<file path="src/rtl/piso_pkg.sv">
// piso_pkg: state encoding, default parameters and counter sizing shared by the PISO transmitter.
// Macro PISO_PARITY_EN adds the PARITY state.
package piso_pkg;
    localparam int DEF_WIDTH      = 4;
    localparam int DEF_BIT_CYCLES = 1;
`ifdef PISO_PARITY_EN
    typedef enum logic [1:0] {IDLE, SHIFT, DONE, PARITY} state_t;
`else
    typedef enum logic [1:0] {IDLE, SHIFT, DONE} state_t;
`endif
    function automatic int hold_bits(input int cycles);
        return cycles > 1 ? $clog2(cycles) : 1;
    endfunction
endpackage

</file>
<file path="src/rtl/piso_tx_ctrl_if.sv">
// piso_tx_ctrl_if: valid/ready word handshake plus serial frame outputs of the PISO transmitter.
interface piso_tx_ctrl_if import piso_pkg::*; #(parameter int P_WIDTH = DEF_WIDTH);
    logic               i_valid;
    logic               o_ready;
    logic [P_WIDTH-1:0] i_data;
    logic               o_serial_out;
    logic               o_frame;
    logic               o_done;
    modport master (output i_valid, i_data, input o_ready, o_serial_out, o_frame, o_done);
    modport slave  (input i_valid, i_data, output o_ready, o_serial_out, o_frame, o_done);
endinterface

</file>
<file path="src/rtl/piso_shifter.sv">
// piso_shifter: parallel-load left shift register presenting its MSB.
module piso_shifter import piso_pkg::*; #(
    parameter int P_WIDTH = DEF_WIDTH
) (
    input  logic               i_clk,
    input  logic               i_rst,
    input  logic               i_load,
    input  logic               i_shift,
    input  logic [P_WIDTH-1:0] i_data,
    output logic               o_msb
);
    logic [P_WIDTH-1:0] sr_q, sr_d;
    always_comb sr_d = i_load ? i_data : i_shift ? {sr_q[P_WIDTH-2:0], 1'b0} : sr_q;
    always_ff @(posedge i_clk or negedge i_rst) begin
        if (!i_rst) sr_q <= '0;
        else        sr_q <= sr_d;
    end
    assign o_msb = sr_q[P_WIDTH-1];
endmodule

</file>
<file path="src/rtl/piso_tx_ctrl.sv">
// piso_tx_ctrl: accepts a word on valid/ready and sends it MSB first, each bit held P_BIT_CYCLES.
// Macro PISO_PARITY_EN appends an even-parity bit after the LSB.
module piso_tx_ctrl import piso_pkg::*; #(
    parameter int P_WIDTH      = DEF_WIDTH,
    parameter int P_BIT_CYCLES = DEF_BIT_CYCLES
) (
    input  logic          i_clk,
    input  logic          i_rst,
    piso_tx_ctrl_if.slave bus
);
    localparam int BW = $clog2(P_WIDTH + 1);
    localparam int HW = hold_bits(P_BIT_CYCLES);
    localparam logic [BW-1:0] LAST_BIT  = BW'(P_WIDTH - 1);
    localparam logic [HW-1:0] LAST_HOLD = HW'(P_BIT_CYCLES - 1);
    state_t        state_q;
    logic [BW-1:0] bit_q;
    logic [HW-1:0] hold_q;
    logic          ready_q, frame_q, done_q, msb, take, hold_end, shift;
    assign take     = state_q == IDLE && bus.i_valid;
    assign hold_end = hold_q == LAST_HOLD;
    assign shift    = state_q == SHIFT && hold_end && bit_q != '0;
    piso_shifter #(.P_WIDTH(P_WIDTH)) u_shifter (
        .i_clk  (i_clk),
        .i_rst  (i_rst),
        .i_load (take),
        .i_shift(shift),
        .i_data (bus.i_data),
        .o_msb  (msb)
    );
`ifdef PISO_PARITY_EN
    logic par_q;
    always_ff @(posedge i_clk or negedge i_rst) begin
        if (!i_rst)    par_q <= 1'b0;
        else if (take) par_q <= ^bus.i_data;
    end
    assign bus.o_serial_out = frame_q & (state_q == PARITY ? par_q : msb);
`else
    assign bus.o_serial_out = frame_q & msb;
`endif
    // bit_q counts bits still to send after the current one; hold_q counts cycles within a bit
    always_ff @(posedge i_clk or negedge i_rst) begin
        if (!i_rst) begin
            state_q <= IDLE;
            bit_q   <= '0;
            hold_q  <= '0;
            ready_q <= 1'b1;
            frame_q <= 1'b0;
            done_q  <= 1'b0;
        end else begin
            case (state_q)
                IDLE: if (bus.i_valid) begin
                    state_q <= SHIFT;
                    bit_q   <= LAST_BIT;
                    hold_q  <= '0;
                    ready_q <= 1'b0;
                    frame_q <= 1'b1;
                end
                SHIFT: if (!hold_end) hold_q <= hold_q + 1'b1;
                else begin
                    hold_q <= '0;
                    if (bit_q != '0) bit_q <= bit_q - 1'b1;
                    else begin
`ifdef PISO_PARITY_EN
                        state_q <= PARITY;
`else
                        state_q <= DONE;
                        frame_q <= 1'b0;
                        done_q  <= 1'b1;
`endif
                    end
                end
`ifdef PISO_PARITY_EN
                PARITY: if (!hold_end) hold_q <= hold_q + 1'b1;
                else begin
                    hold_q  <= '0;
                    state_q <= DONE;
                    frame_q <= 1'b0;
                    done_q  <= 1'b1;
                end
`endif
                DONE: begin
                    state_q <= IDLE;
                    done_q  <= 1'b0;
                    ready_q <= 1'b1;
                end
                default: state_q <= IDLE;
            endcase
        end
    end
    assign bus.o_ready = ready_q;
    assign bus.o_frame = frame_q;
    assign bus.o_done  = done_q;
endmodule

</file>
<file path="src/flat_wrapper.sv">
// flat-port wrapper written by rule: the top's interface ports become plain ports
module piso_tx_ctrl_flat import piso_pkg::*;
#(
    parameter int P_WIDTH      = DEF_WIDTH,
    parameter int P_BIT_CYCLES = DEF_BIT_CYCLES
)
  (i_clk, i_rst, bus_i_valid, bus_i_data, bus_o_ready, bus_o_serial_out, bus_o_frame, bus_o_done);
  piso_tx_ctrl_if #(.P_WIDTH(P_WIDTH)) bus_i ();
  input  logic i_clk;
  input  logic i_rst;
  input wire logic [$bits(bus_i.i_valid)-1:0] bus_i_valid;
  input wire logic [$bits(bus_i.i_data)-1:0] bus_i_data;
  output wire logic [$bits(bus_i.o_ready)-1:0] bus_o_ready;
  output wire logic [$bits(bus_i.o_serial_out)-1:0] bus_o_serial_out;
  output wire logic [$bits(bus_i.o_frame)-1:0] bus_o_frame;
  output wire logic [$bits(bus_i.o_done)-1:0] bus_o_done;
  assign bus_i.i_valid = bus_i_valid;
  assign bus_i.i_data = bus_i_data;
  assign bus_o_ready = bus_i.o_ready;
  assign bus_o_serial_out = bus_i.o_serial_out;
  assign bus_o_frame = bus_i.o_frame;
  assign bus_o_done = bus_i.o_done;
  piso_tx_ctrl #(.P_WIDTH(P_WIDTH), .P_BIT_CYCLES(P_BIT_CYCLES)) u_core (.i_clk(i_clk), .i_rst(i_rst), .bus(bus_i));
endmodule
</file>
<file path="config.mk">
export PLATFORM = ihp-sg13g2
export DESIGN_NAME = piso_tx_ctrl_flat
export DESIGN_NICKNAME = d
export VERILOG_FILES = /design/src/rtl/piso_pkg.sv /design/src/rtl/piso_tx_ctrl_if.sv /design/src/rtl/piso_shifter.sv /design/src/rtl/piso_tx_ctrl.sv /design/src/flat_wrapper.sv
export SDC_FILE = /design/constraint.sdc
export NUM_CORES = 1
export LEC_CHECK = 0
export BUFFER_PORTS_ARGS = -buffer_cell sg13g2_buf_4
export CAP_MARGIN = 10
export CORE_MARGIN = 20
export CORE_UTILIZATION = 25
export CTS_CLUSTER_DIAMETER = 150
export DETAILED_ROUTE_END_ITERATION = 6
export GPL_ROUTABILITY_DRIVEN = 0
export GPL_TIMING_DRIVEN = 0
export SLEW_MARGIN = 0
export SYNTH_ARGS = -nofsm -noshare
export SYNTH_HDL_FRONTEND = slang
export SYNTH_SLANG_ARGS = --single-unit
</file>
<file path="constraint.sdc">
create_clock -name i_clk -period 2.17 [get_ports i_clk]
set_input_delay 0.3255 -clock i_clk [delete_from_list [all_inputs] [get_ports i_clk]]
set_output_delay 0.3255 -clock i_clk [all_outputs]
set_load 0.05 [all_outputs]
</file>
### After elaboration in Yosys (flattened, before gate mapping)

Cells that the tools add are included.

* bits of input ports: 7
* word-level logic and storage cells: 53
* register bits: 13

* add/sub/neg operators: 2
* multiplexer cells: 21
* reduce and logical (&&, ||, !) cells: 15
* bitwise logic cells: 2
* eq/ne operators: 6

Operators by type and width (count)
* 3-bit 2-to-1 mux: 3
* 4-bit 2-to-1 mux: 2
* 2-bit != test, second input constant: 4
* 1-bit case mux with 2 select lines: 4
* 4-bit AND reduction: 2
* 2-bit nonzero test: 4
* 1-bit 2-to-1 mux: 7
* 2-bit 2-to-1 mux: 3
* 3-bit case mux with 2 select lines: 1
* 3-bit AND reduction: 2
* 2-bit case mux with 2 select lines: 1
* 2-bit AND reduction: 2
* 1-bit logical AND: 3
* 3-bit nonzero test: 1
* 3-bit by 1-bit subtractor with 3-bit output, second input constant: 1
* 2-bit by 1-bit equality test with 1-bit output, second input constant: 1
* 2-bit equality test, second input constant: 1
* 2-bit zero test: 1
* 1-bit adder, second input constant: 1
* 1-bit bitwise AND: 1
* 1-bit NOT: 1

### Depth between registers and ports, before layout

Gate-level depths: netlist (run 1).

* word-level depth: 5
* depth in mapped cells: 5

### By module

From an unflattened synthesis (run 1), not the netlist that was laid out.

* cells, all modules: 51
* area total of the unflattened synthesis: 1003.3 sq um

Modules (own cells, without submodules)
* piso_tx_ctrl: cells an instance 38, area each 673.1 sq um, times used 1, seq. area each 391.9 sq um
* piso_shifter: cells an instance 13, area each 330.2 sq um, times used 1, seq. area each 196.0 sq um

### Worst setup path before layout (run 1)

No wires, ideal clock.

* kind: flip-flop to output port
* start: register u_core.frame_q (netlist: u_core.bus.o_frame)
* end: output port bus_o_serial_out
* arrival: 0.579 ns
* stages on the path, launching flop included: 2
* buffers on the path: 0
* setup slack: 1.265 ns
* path through: dfrbpq_1 and2_1

* longest elaborated chain between the ends: 1

RTL lines
* start: declaration: RTL line piso_tx_ctrl.sv:18 `logic ready_q, frame_q, done_q, msb, take, hold_end, shift;`
* start signal: assignment: RTL line piso_tx_ctrl.sv:47 `frame_q <= 1'b0;`
* start signal: assignment: RTL line piso_tx_ctrl.sv:56 `frame_q <= 1'b1;`
* start signal: assignment: RTL line piso_tx_ctrl.sv:67 `frame_q <= 1'b0;`
* 1-bit bitwise AND: RTL line piso_tx_ctrl.sv:38 `assign bus.o_serial_out = frame_q & msb;`
* end: declaration: RTL line flat_wrapper.sv:14 `output wire logic [$bits(bus_i.o_serial_out)-1:0] bus_o_serial_out;`

Every way passes these cells.

### Worst setup path after layout (run 1)

* start: register u_core.state_q[0]
* end: register u_core.u_shifter.sr_q[2]

* longest elaborated chain between the ends: 4
* elaborated cells between the ends (all ways): 7
* those cells by class: eq/ne: 1; mux: 1; reduce/logical: 5

RTL lines
* start: declaration: RTL line piso_tx_ctrl.sv:15 `state_t state_q;`
* start signal: assignment: RTL line piso_tx_ctrl.sv:43 `state_q <= IDLE;`
* start signal: assignment: RTL line piso_tx_ctrl.sv:52 `state_q <= SHIFT;`
* start signal: assignment: RTL line piso_tx_ctrl.sv:66 `state_q <= DONE;`
* 2-bit by 1-bit equality test with 1-bit output: RTL line piso_tx_ctrl.sv:21 `assign shift = state_q == SHIFT && hold_end && bit_q != '0;`
* 1-bit logical AND (2 in series): RTL line piso_tx_ctrl.sv:21
* 2-bit nonzero test (no source line)
* end signal: assignment: RTL line piso_shifter.sv:16 `else sr_q <= sr_d;`
* end: declaration: RTL line piso_shifter.sv:12 `logic [P_WIDTH-1:0] sr_q, sr_d;`

Several ways; a longest one is shown, not always the timed one.
A chain may end at the register's enable or synchronous reset.

==> results of run 1 <==
[placed cells by master (no fill, tap or decap), types with 2 or more instances in the layout]
cell type and n:
dfrbpq_1 12, buf_4 10, inv_1 4, a21oi_1 4
mux2_1 4, o21ai_1 4, nand2b_1 3, nor2_1 3
nand2_1 3, buf_2 3, nor2b_1 2, nand2b_2 2
a22oi_1 2, buf_1 2
[stage by stage]
stage | hold slack [ns] | std cells
floorplan | 0.266 | 50
global placement | 0.280 | 60
global route | 0.315 | 65
finish | 0.293 | 65
detailed placement | 0.280 | 62
CTS | 0.299 | 65
[registers in the layout (all words and copies together) (netlist names)]
register               cells
u_core.u_shifter.sr_q      4
u_core.bit_q               3
u_core.state_q             2
u_core.bus.o_done          1
u_core.bus.o_frame         1
u_core.bus.o_ready         1
[cell type report]
| class | count | area (um2) |
|---|---|---|
| inverter | 5 | 29.0 |
| clock buffer | 3 | 27.2 |
| sequential | 12 | 588 |
| fill | 231 | 2350 |
| timing repair buffer | 12 | 160 |
| multi-input combinational | 33 | 361 |
[power by group through the flow]
stage | Sequential [mW] | Clock, mW | Combinational [mW]
global route | 0.475 | 0.0791 | 0.319
detailed placement | 0.473 | 0 | 0.293
finish | 0.469 | 0.0691 | 0.294
floorplan | 0.486 | 0 | 0.190
CTS | 0.468 | 0.0724 | 0.294
global placement | 0.472 | 0 | 0.283
[path summary, 6_finish.rpt]
path	startpoint	end	slack [ns]	cells after the start
worst min-delay path	u_core.bit_q[2]	u_core.bit_q[2]	0.29	1
max in group asynchronous	i_rst	u_core.bit_q[2]	1.54	2
min in group asynchronous	i_rst	u_core.state_q[0]	0.49	2
worst min register to register	u_core.bit_q[2]	u_core.bit_q[2]	0.29	1
worst max register to register	u_core.state_q[0]	u_core.u_shifter.sr_q[2]	1.23	4
worst max-delay path	u_core.state_q[0]	u_core.u_shifter.sr_q[2]	1.23	4
[per-layer routing]
layer / wire (um) / GRT usage
Metal3: 785 / 0.0407
Metal4: 10 / 0
Metal5: 0 / 0
Metal2: 797 / 0.0526
[logic make-up after synthesis]
group	after synthesis	synth area share
mux	4	0.0742
buf+inv	5	0.0297
flops	12	0.601
xor+xnor	1	0.0148
simple gates	17	0.171
compound gates	11	0.109
==> impl_metrics.tcl, run 1 <==
set metrics [dict create \
    place_worst_setup_slack_ns 1.13 \
    cp_max_fo 6 \
    post_cts_resized 0 \
    detail_route.wl_per_cell_um 24.5 \
    grt_pass1_vias 432 \
    ir_drop_mv 2.63 \
    dpl_cell_area_mm2 0.00114 \
    drv_cap 0 \
    synth_area_leaders "dfrbpq_1 60%, mux2_1 7.4%, a21oi_1 3.7%, o21ai_1 3.7%, nand2b_2 3.0%" \
    cts_htree_levels 1 \
    critPathArrivalTime_ns 0.99 \
    final.min_clock_period_ns 0.937 \
    grt_use_total 0.0230 \
    cts_tree "built" \
    hold_buffers 0 \
    layout-drive-gt1-share 0.277 \
    tap_cells 0 \
    numPortBuffers 10 \
    netlist_area_um2 978 \
    seqPwrFrac 0.564 \
    grt_max_degree 9 \
    critPathRequiredTime_ns 2.23 \
    antenna_found_initial 0 \
    synth_seq_cells 12 \
    synth_ff_type "dfrbpq_1" \
    hpwl_um 1260 \
    path_clk_slew_ns 0.07 \
    overflow 0 \
    crit_chain "nand2b_2 > nor2_2 > mux2_1 > mux2_1" \
    startpoint_type "flip-flop" \
    worst_slack_ns 1.23 \
    yosysTopAreaCell "dfrbpq_1" \
    die-width_um 103 \
    switchingPower_mw 0.245 \
    area.growth.synth_to_final_pct 19.1 \
    power_switching_share 0.295 \
    cp_common_cell "mux2_1" \
    core-area_mm2 0.00351 \
    drc 0 \
    hp-class "flip-flop to flip-flop" \
    syn_nets 57 \
    antennaDiodeCount 0 \
    yosysWarnings 1 \
    setup_viol 0 \
    dr.pass1.iters 3 \
    p_int_mw 0.586 \
    max_freq_mhz 1070 \
    slew_headroom 0.905 \
    avgSynthCellArea_um2 19.6 \
    viasPerCell 5.97 \
    hold_viol_final 0 \
    p_total_mw 0.831 \
    first_iter_violations 18 \
    end_kind "flip-flop" \
    slowest_stage "dfrbpq_1" \
    start_util 0.279 \
    fin_util 0.332 \
    die_area_mm2 0.0105 \
    yosysMostFrequentCell "dfrbpq_1" \
    cts_setup_buffers 0 \
    tns_ns 0 \
    antenna_left 0 \
    cts_max_path_buffers 2 \
    critPathKind "flip-flop to flip-flop" \
    fanout_violations 0 \
    insertion_delay_ns 0.16 \
    synth_seq_area_share 0.601 \
    drv_slew 0 \
    cts_root_buffer "buf_2" \
    cts_buffers 3 \
    yosysUniqueCellTypes 18 \
    finalNetCount 74 \
    leakage_nw 152 \
    totalWireLength_um 1590 \
    p_clk_frac 0.083 \
    design_area_mm2 0.00116 \
    synth_common_cells "12 x dfrbpq_1, 4 x a21oi_1, 4 x inv_1, 4 x mux2_1, 4 x o21ai_1" \
    path_delay_family "simple AND/OR/NAND/NOR gates" \
    rows 15 \
    status "finished clean" \
    min_period_over_period 0.432 \
    cp_num_buf_inv 0 \
    synth_cells 50 \
    route.vias.total 388 \
    grt_pass1_wl_um 2620 \
    rsz0062_at_grt "false" \
    cts_sinks 12 \
    tightest_slew_ns 0.239 \
    die_h_um 103 \
    finClkSkew_ns 0.00444 \
    critPathMaxStageDelay_ns 0.23 \
    ios 11 \
    p_comb_frac 0.353 \
    synthDominantCellAreaShare 0.601 \
    power_density_mw_per_mm2 714 \
]
(Power assumes the default switching activity.)
==> inputs of run 2 (changes only) <==
==> constraint.sdc (replaced) <==
create_clock -name i_clk -period 0.89 [get_ports i_clk]
set_input_delay 0.1335 -clock i_clk [delete_from_list [all_inputs] [get_ports i_clk]]
set_output_delay 0.1335 -clock i_clk [all_outputs]
set_load 0.05 [all_outputs]
==> impl_metrics.tcl, run 2 (synthesis gave the netlist of run 1 again) <==
set metrics [dict create \
    startpoint_type "flip-flop" \
    detail_route.wl_per_cell_um 23.4 \
    p_int_mw 1.48 \
    leakage_nw 149 \
    cts_tree "built" \
    worst_slack_ns 0.0457 \
    insertion_delay_ns 0.16 \
    min_to "u_core.u_shifter.sr_q[0]" \
    place_worst_setup_slack_ns -0.0325 \
    slew_headroom 0.904 \
    crit_chain "nand2b_2 > nor2_2 > mux2_1 > mux2_1" \
    wl_metal4_um 10 \
    fanout_violations 0 \
    p_total_mw 2.10 \
    drv_cap 0 \
    core-area_mm2 0.00351 \
    rsz0062_at_grt "false" \
    wl_metal3_um 800 \
    hp-class "input pin to flip-flop" \
    design_area_mm2 0.00123 \
    cp_max_fo 4 \
    die_h_um 103 \
    path_clk_slew_ns 0.07 \
    tightest_slew_ns 0.240 \
    antennaDiodeCount 0 \
    seqCellArea_um2 590 \
    finalNetCount 81 \
    critPathKind "flip-flop to flip-flop" \
    antenna_left 0 \
    multiInputGateArea_um2 370 \
    p_clk_frac 0.082 \
    switchingPower_mw 0.622 \
    p_comb_frac 0.376 \
    numPortBuffers 10 \
    critPathMaxStageDelay_ns 0.21 \
    dr.pass1.iters 4 \
    cts_sinks 12 \
    r2r_setup_slack_ns 0.05 \
    finClkSkew_ns 0.00408 \
    final.min_clock_period_ns 0.844 \
    final_cell_mix "11 x dfrbpq_1, 10 x buf_4, 8 x buf_1" \
    grt_max_degree 9 \
    power_switching_share 0.296 \
    grt_pass1_wl_um 2640 \
    regMostFlops "u_core.u_shifter.sr_q" \
    fin_util 0.350 \
    viasPerCell 5.78 \
    grt_use_total 0.0234 \
    status "finished clean" \
    tap_cells 0 \
    area.growth.synth_to_final_pct 25.6 \
    whs_ns 0.139 \
    ir_drop_mv 6.08 \
    antenna_found_initial 0 \
    critPathArrivalTime_ns 0.90 \
    drc 0 \
    cts_max_path_buffers 2 \
    min_period_over_period 0.949 \
    slowest_stage "dfrbpq_2" \
    dpl_cell_area_mm2 0.00114 \
    nFillCells 231 \
    r2r_end "u_core.u_shifter.sr_q[2]" \
    wl_metal2_um 878 \
    seqPwrFrac 0.543 \
    end_kind "flip-flop" \
    cts_root_buffer "buf_2" \
    totalWireLength_um 1690 \
    cts_htree_levels 1 \
    die_area_mm2 0.0105 \
    final_common_cell "dfrbpq_1" \
    start_util 0.279 \
    highest_layer "Metal4" \
    overflow 0 \
    drv_slew 0 \
    rr_startpoint "u_core.state_q[0]" \
    cts_buffers 3 \
    grt_pass1_vias 429 \
    layout-drive-gt1-share 0.306 \
    largest_reg_flops 4 \
    min_from "bus_i_data[0]" \
    reg2reg_depth 4 \
    critPathRequiredTime_ns 0.95 \
    min_path_cells 3 \
    first_iter_violations 22 \
    die-width_um 103 \
    hpwl_um 1260 \
    power_density_mw_per_mm2 1710 \
    cp_common_cell "mux2_1" \
    max_freq_mhz 1180 \
    setup_viol 0 \
    route.vias.total 416 \
    ios 11 \
    largestRegisters "u_core.u_shifter.sr_q: 4 flops, u_core.bit_q: 3 flops, u_core.state_q: 2 flops" \
    hold_viol_final 0 \
    rows 15 \
]
==> run 2: cell count changes in the layout (fill, tap and decap cells not counted), sizes merged <==
cell  previous run  this run
buf             15        22
==> run 2: power groups by stage <==
stage	clock network, mW	logic, mW	registers, mW
final	0.171	0.788	1.14
after global routing	0.193	0.855	1.16
after global placement	0	0.690	1.15
after detailed placement	0	0.715	1.15
after floorplan	0	0.463	1.19
after CTS	0.176	0.726	1.14
==> run 2: what timing repair did <==
| item | CTS | global route |
|---|---|---|
| gates resized for setup | 1 | 3 |
| pin swaps | 1 | 2 |
| setup buffers | 1 | 6 |
| endpoints found under the setup margin | 2 | 5 |
| hold buffers | 0 | 0 |
==> run 2: worst max-delay path: cells and delay by family (launching register included) <==
kind	cells	cell delay, ns
multiplexers	2	0.29
flip-flops	1	0.21
AND/OR/NAND/NOR	2	0.23
==> run 2: worst max-delay path by stage <==
stage               depth (start not counted)                        to         startpoint  slack, ns
CTS                                         4  u_core.u_shifter.sr_q[2]  u_core.state_q[0]       0.01
detailed placement                          4  u_core.u_shifter.sr_q[1]  u_core.state_q[0]      -0.03
global placement                            4  u_core.u_shifter.sr_q[1]  u_core.state_q[0]      -0.04
global route                                4  u_core.u_shifter.sr_q[2]  u_core.state_q[0]     0.0008
floorplan                                   4  u_core.u_shifter.sr_q[1]  u_core.state_q[0]       0.05
finish                                      4  u_core.u_shifter.sr_q[2]  u_core.state_q[0]       0.05
==> run 2: per-layer routing <==
| layer | GRT usage | vias to the layer above |
|---|---|---|
| Metal1 | - | 221 |
| Metal2 | 0.0549 | 191 |
| Metal3 | 0.0404 | 4 |
| Metal4 | 0 | 0 |
| Metal5 | 0 | - |
==> run 2: metrics by stage <==
stage,std cells,TNS [ns]
CTS,66,0
floorplan,50,0
finish,72,0
global placement,60,-0.0768
detailed placement,62,-0.0566
global route,72,0
==> run 2: area by class of cell <==
cell class              count  share of cell area
clock buffers               3              0.0222
inverters                   5              0.0236
multi-input cells          33               0.301
flip-flops and latches     12               0.480
repair buffers             19               0.173
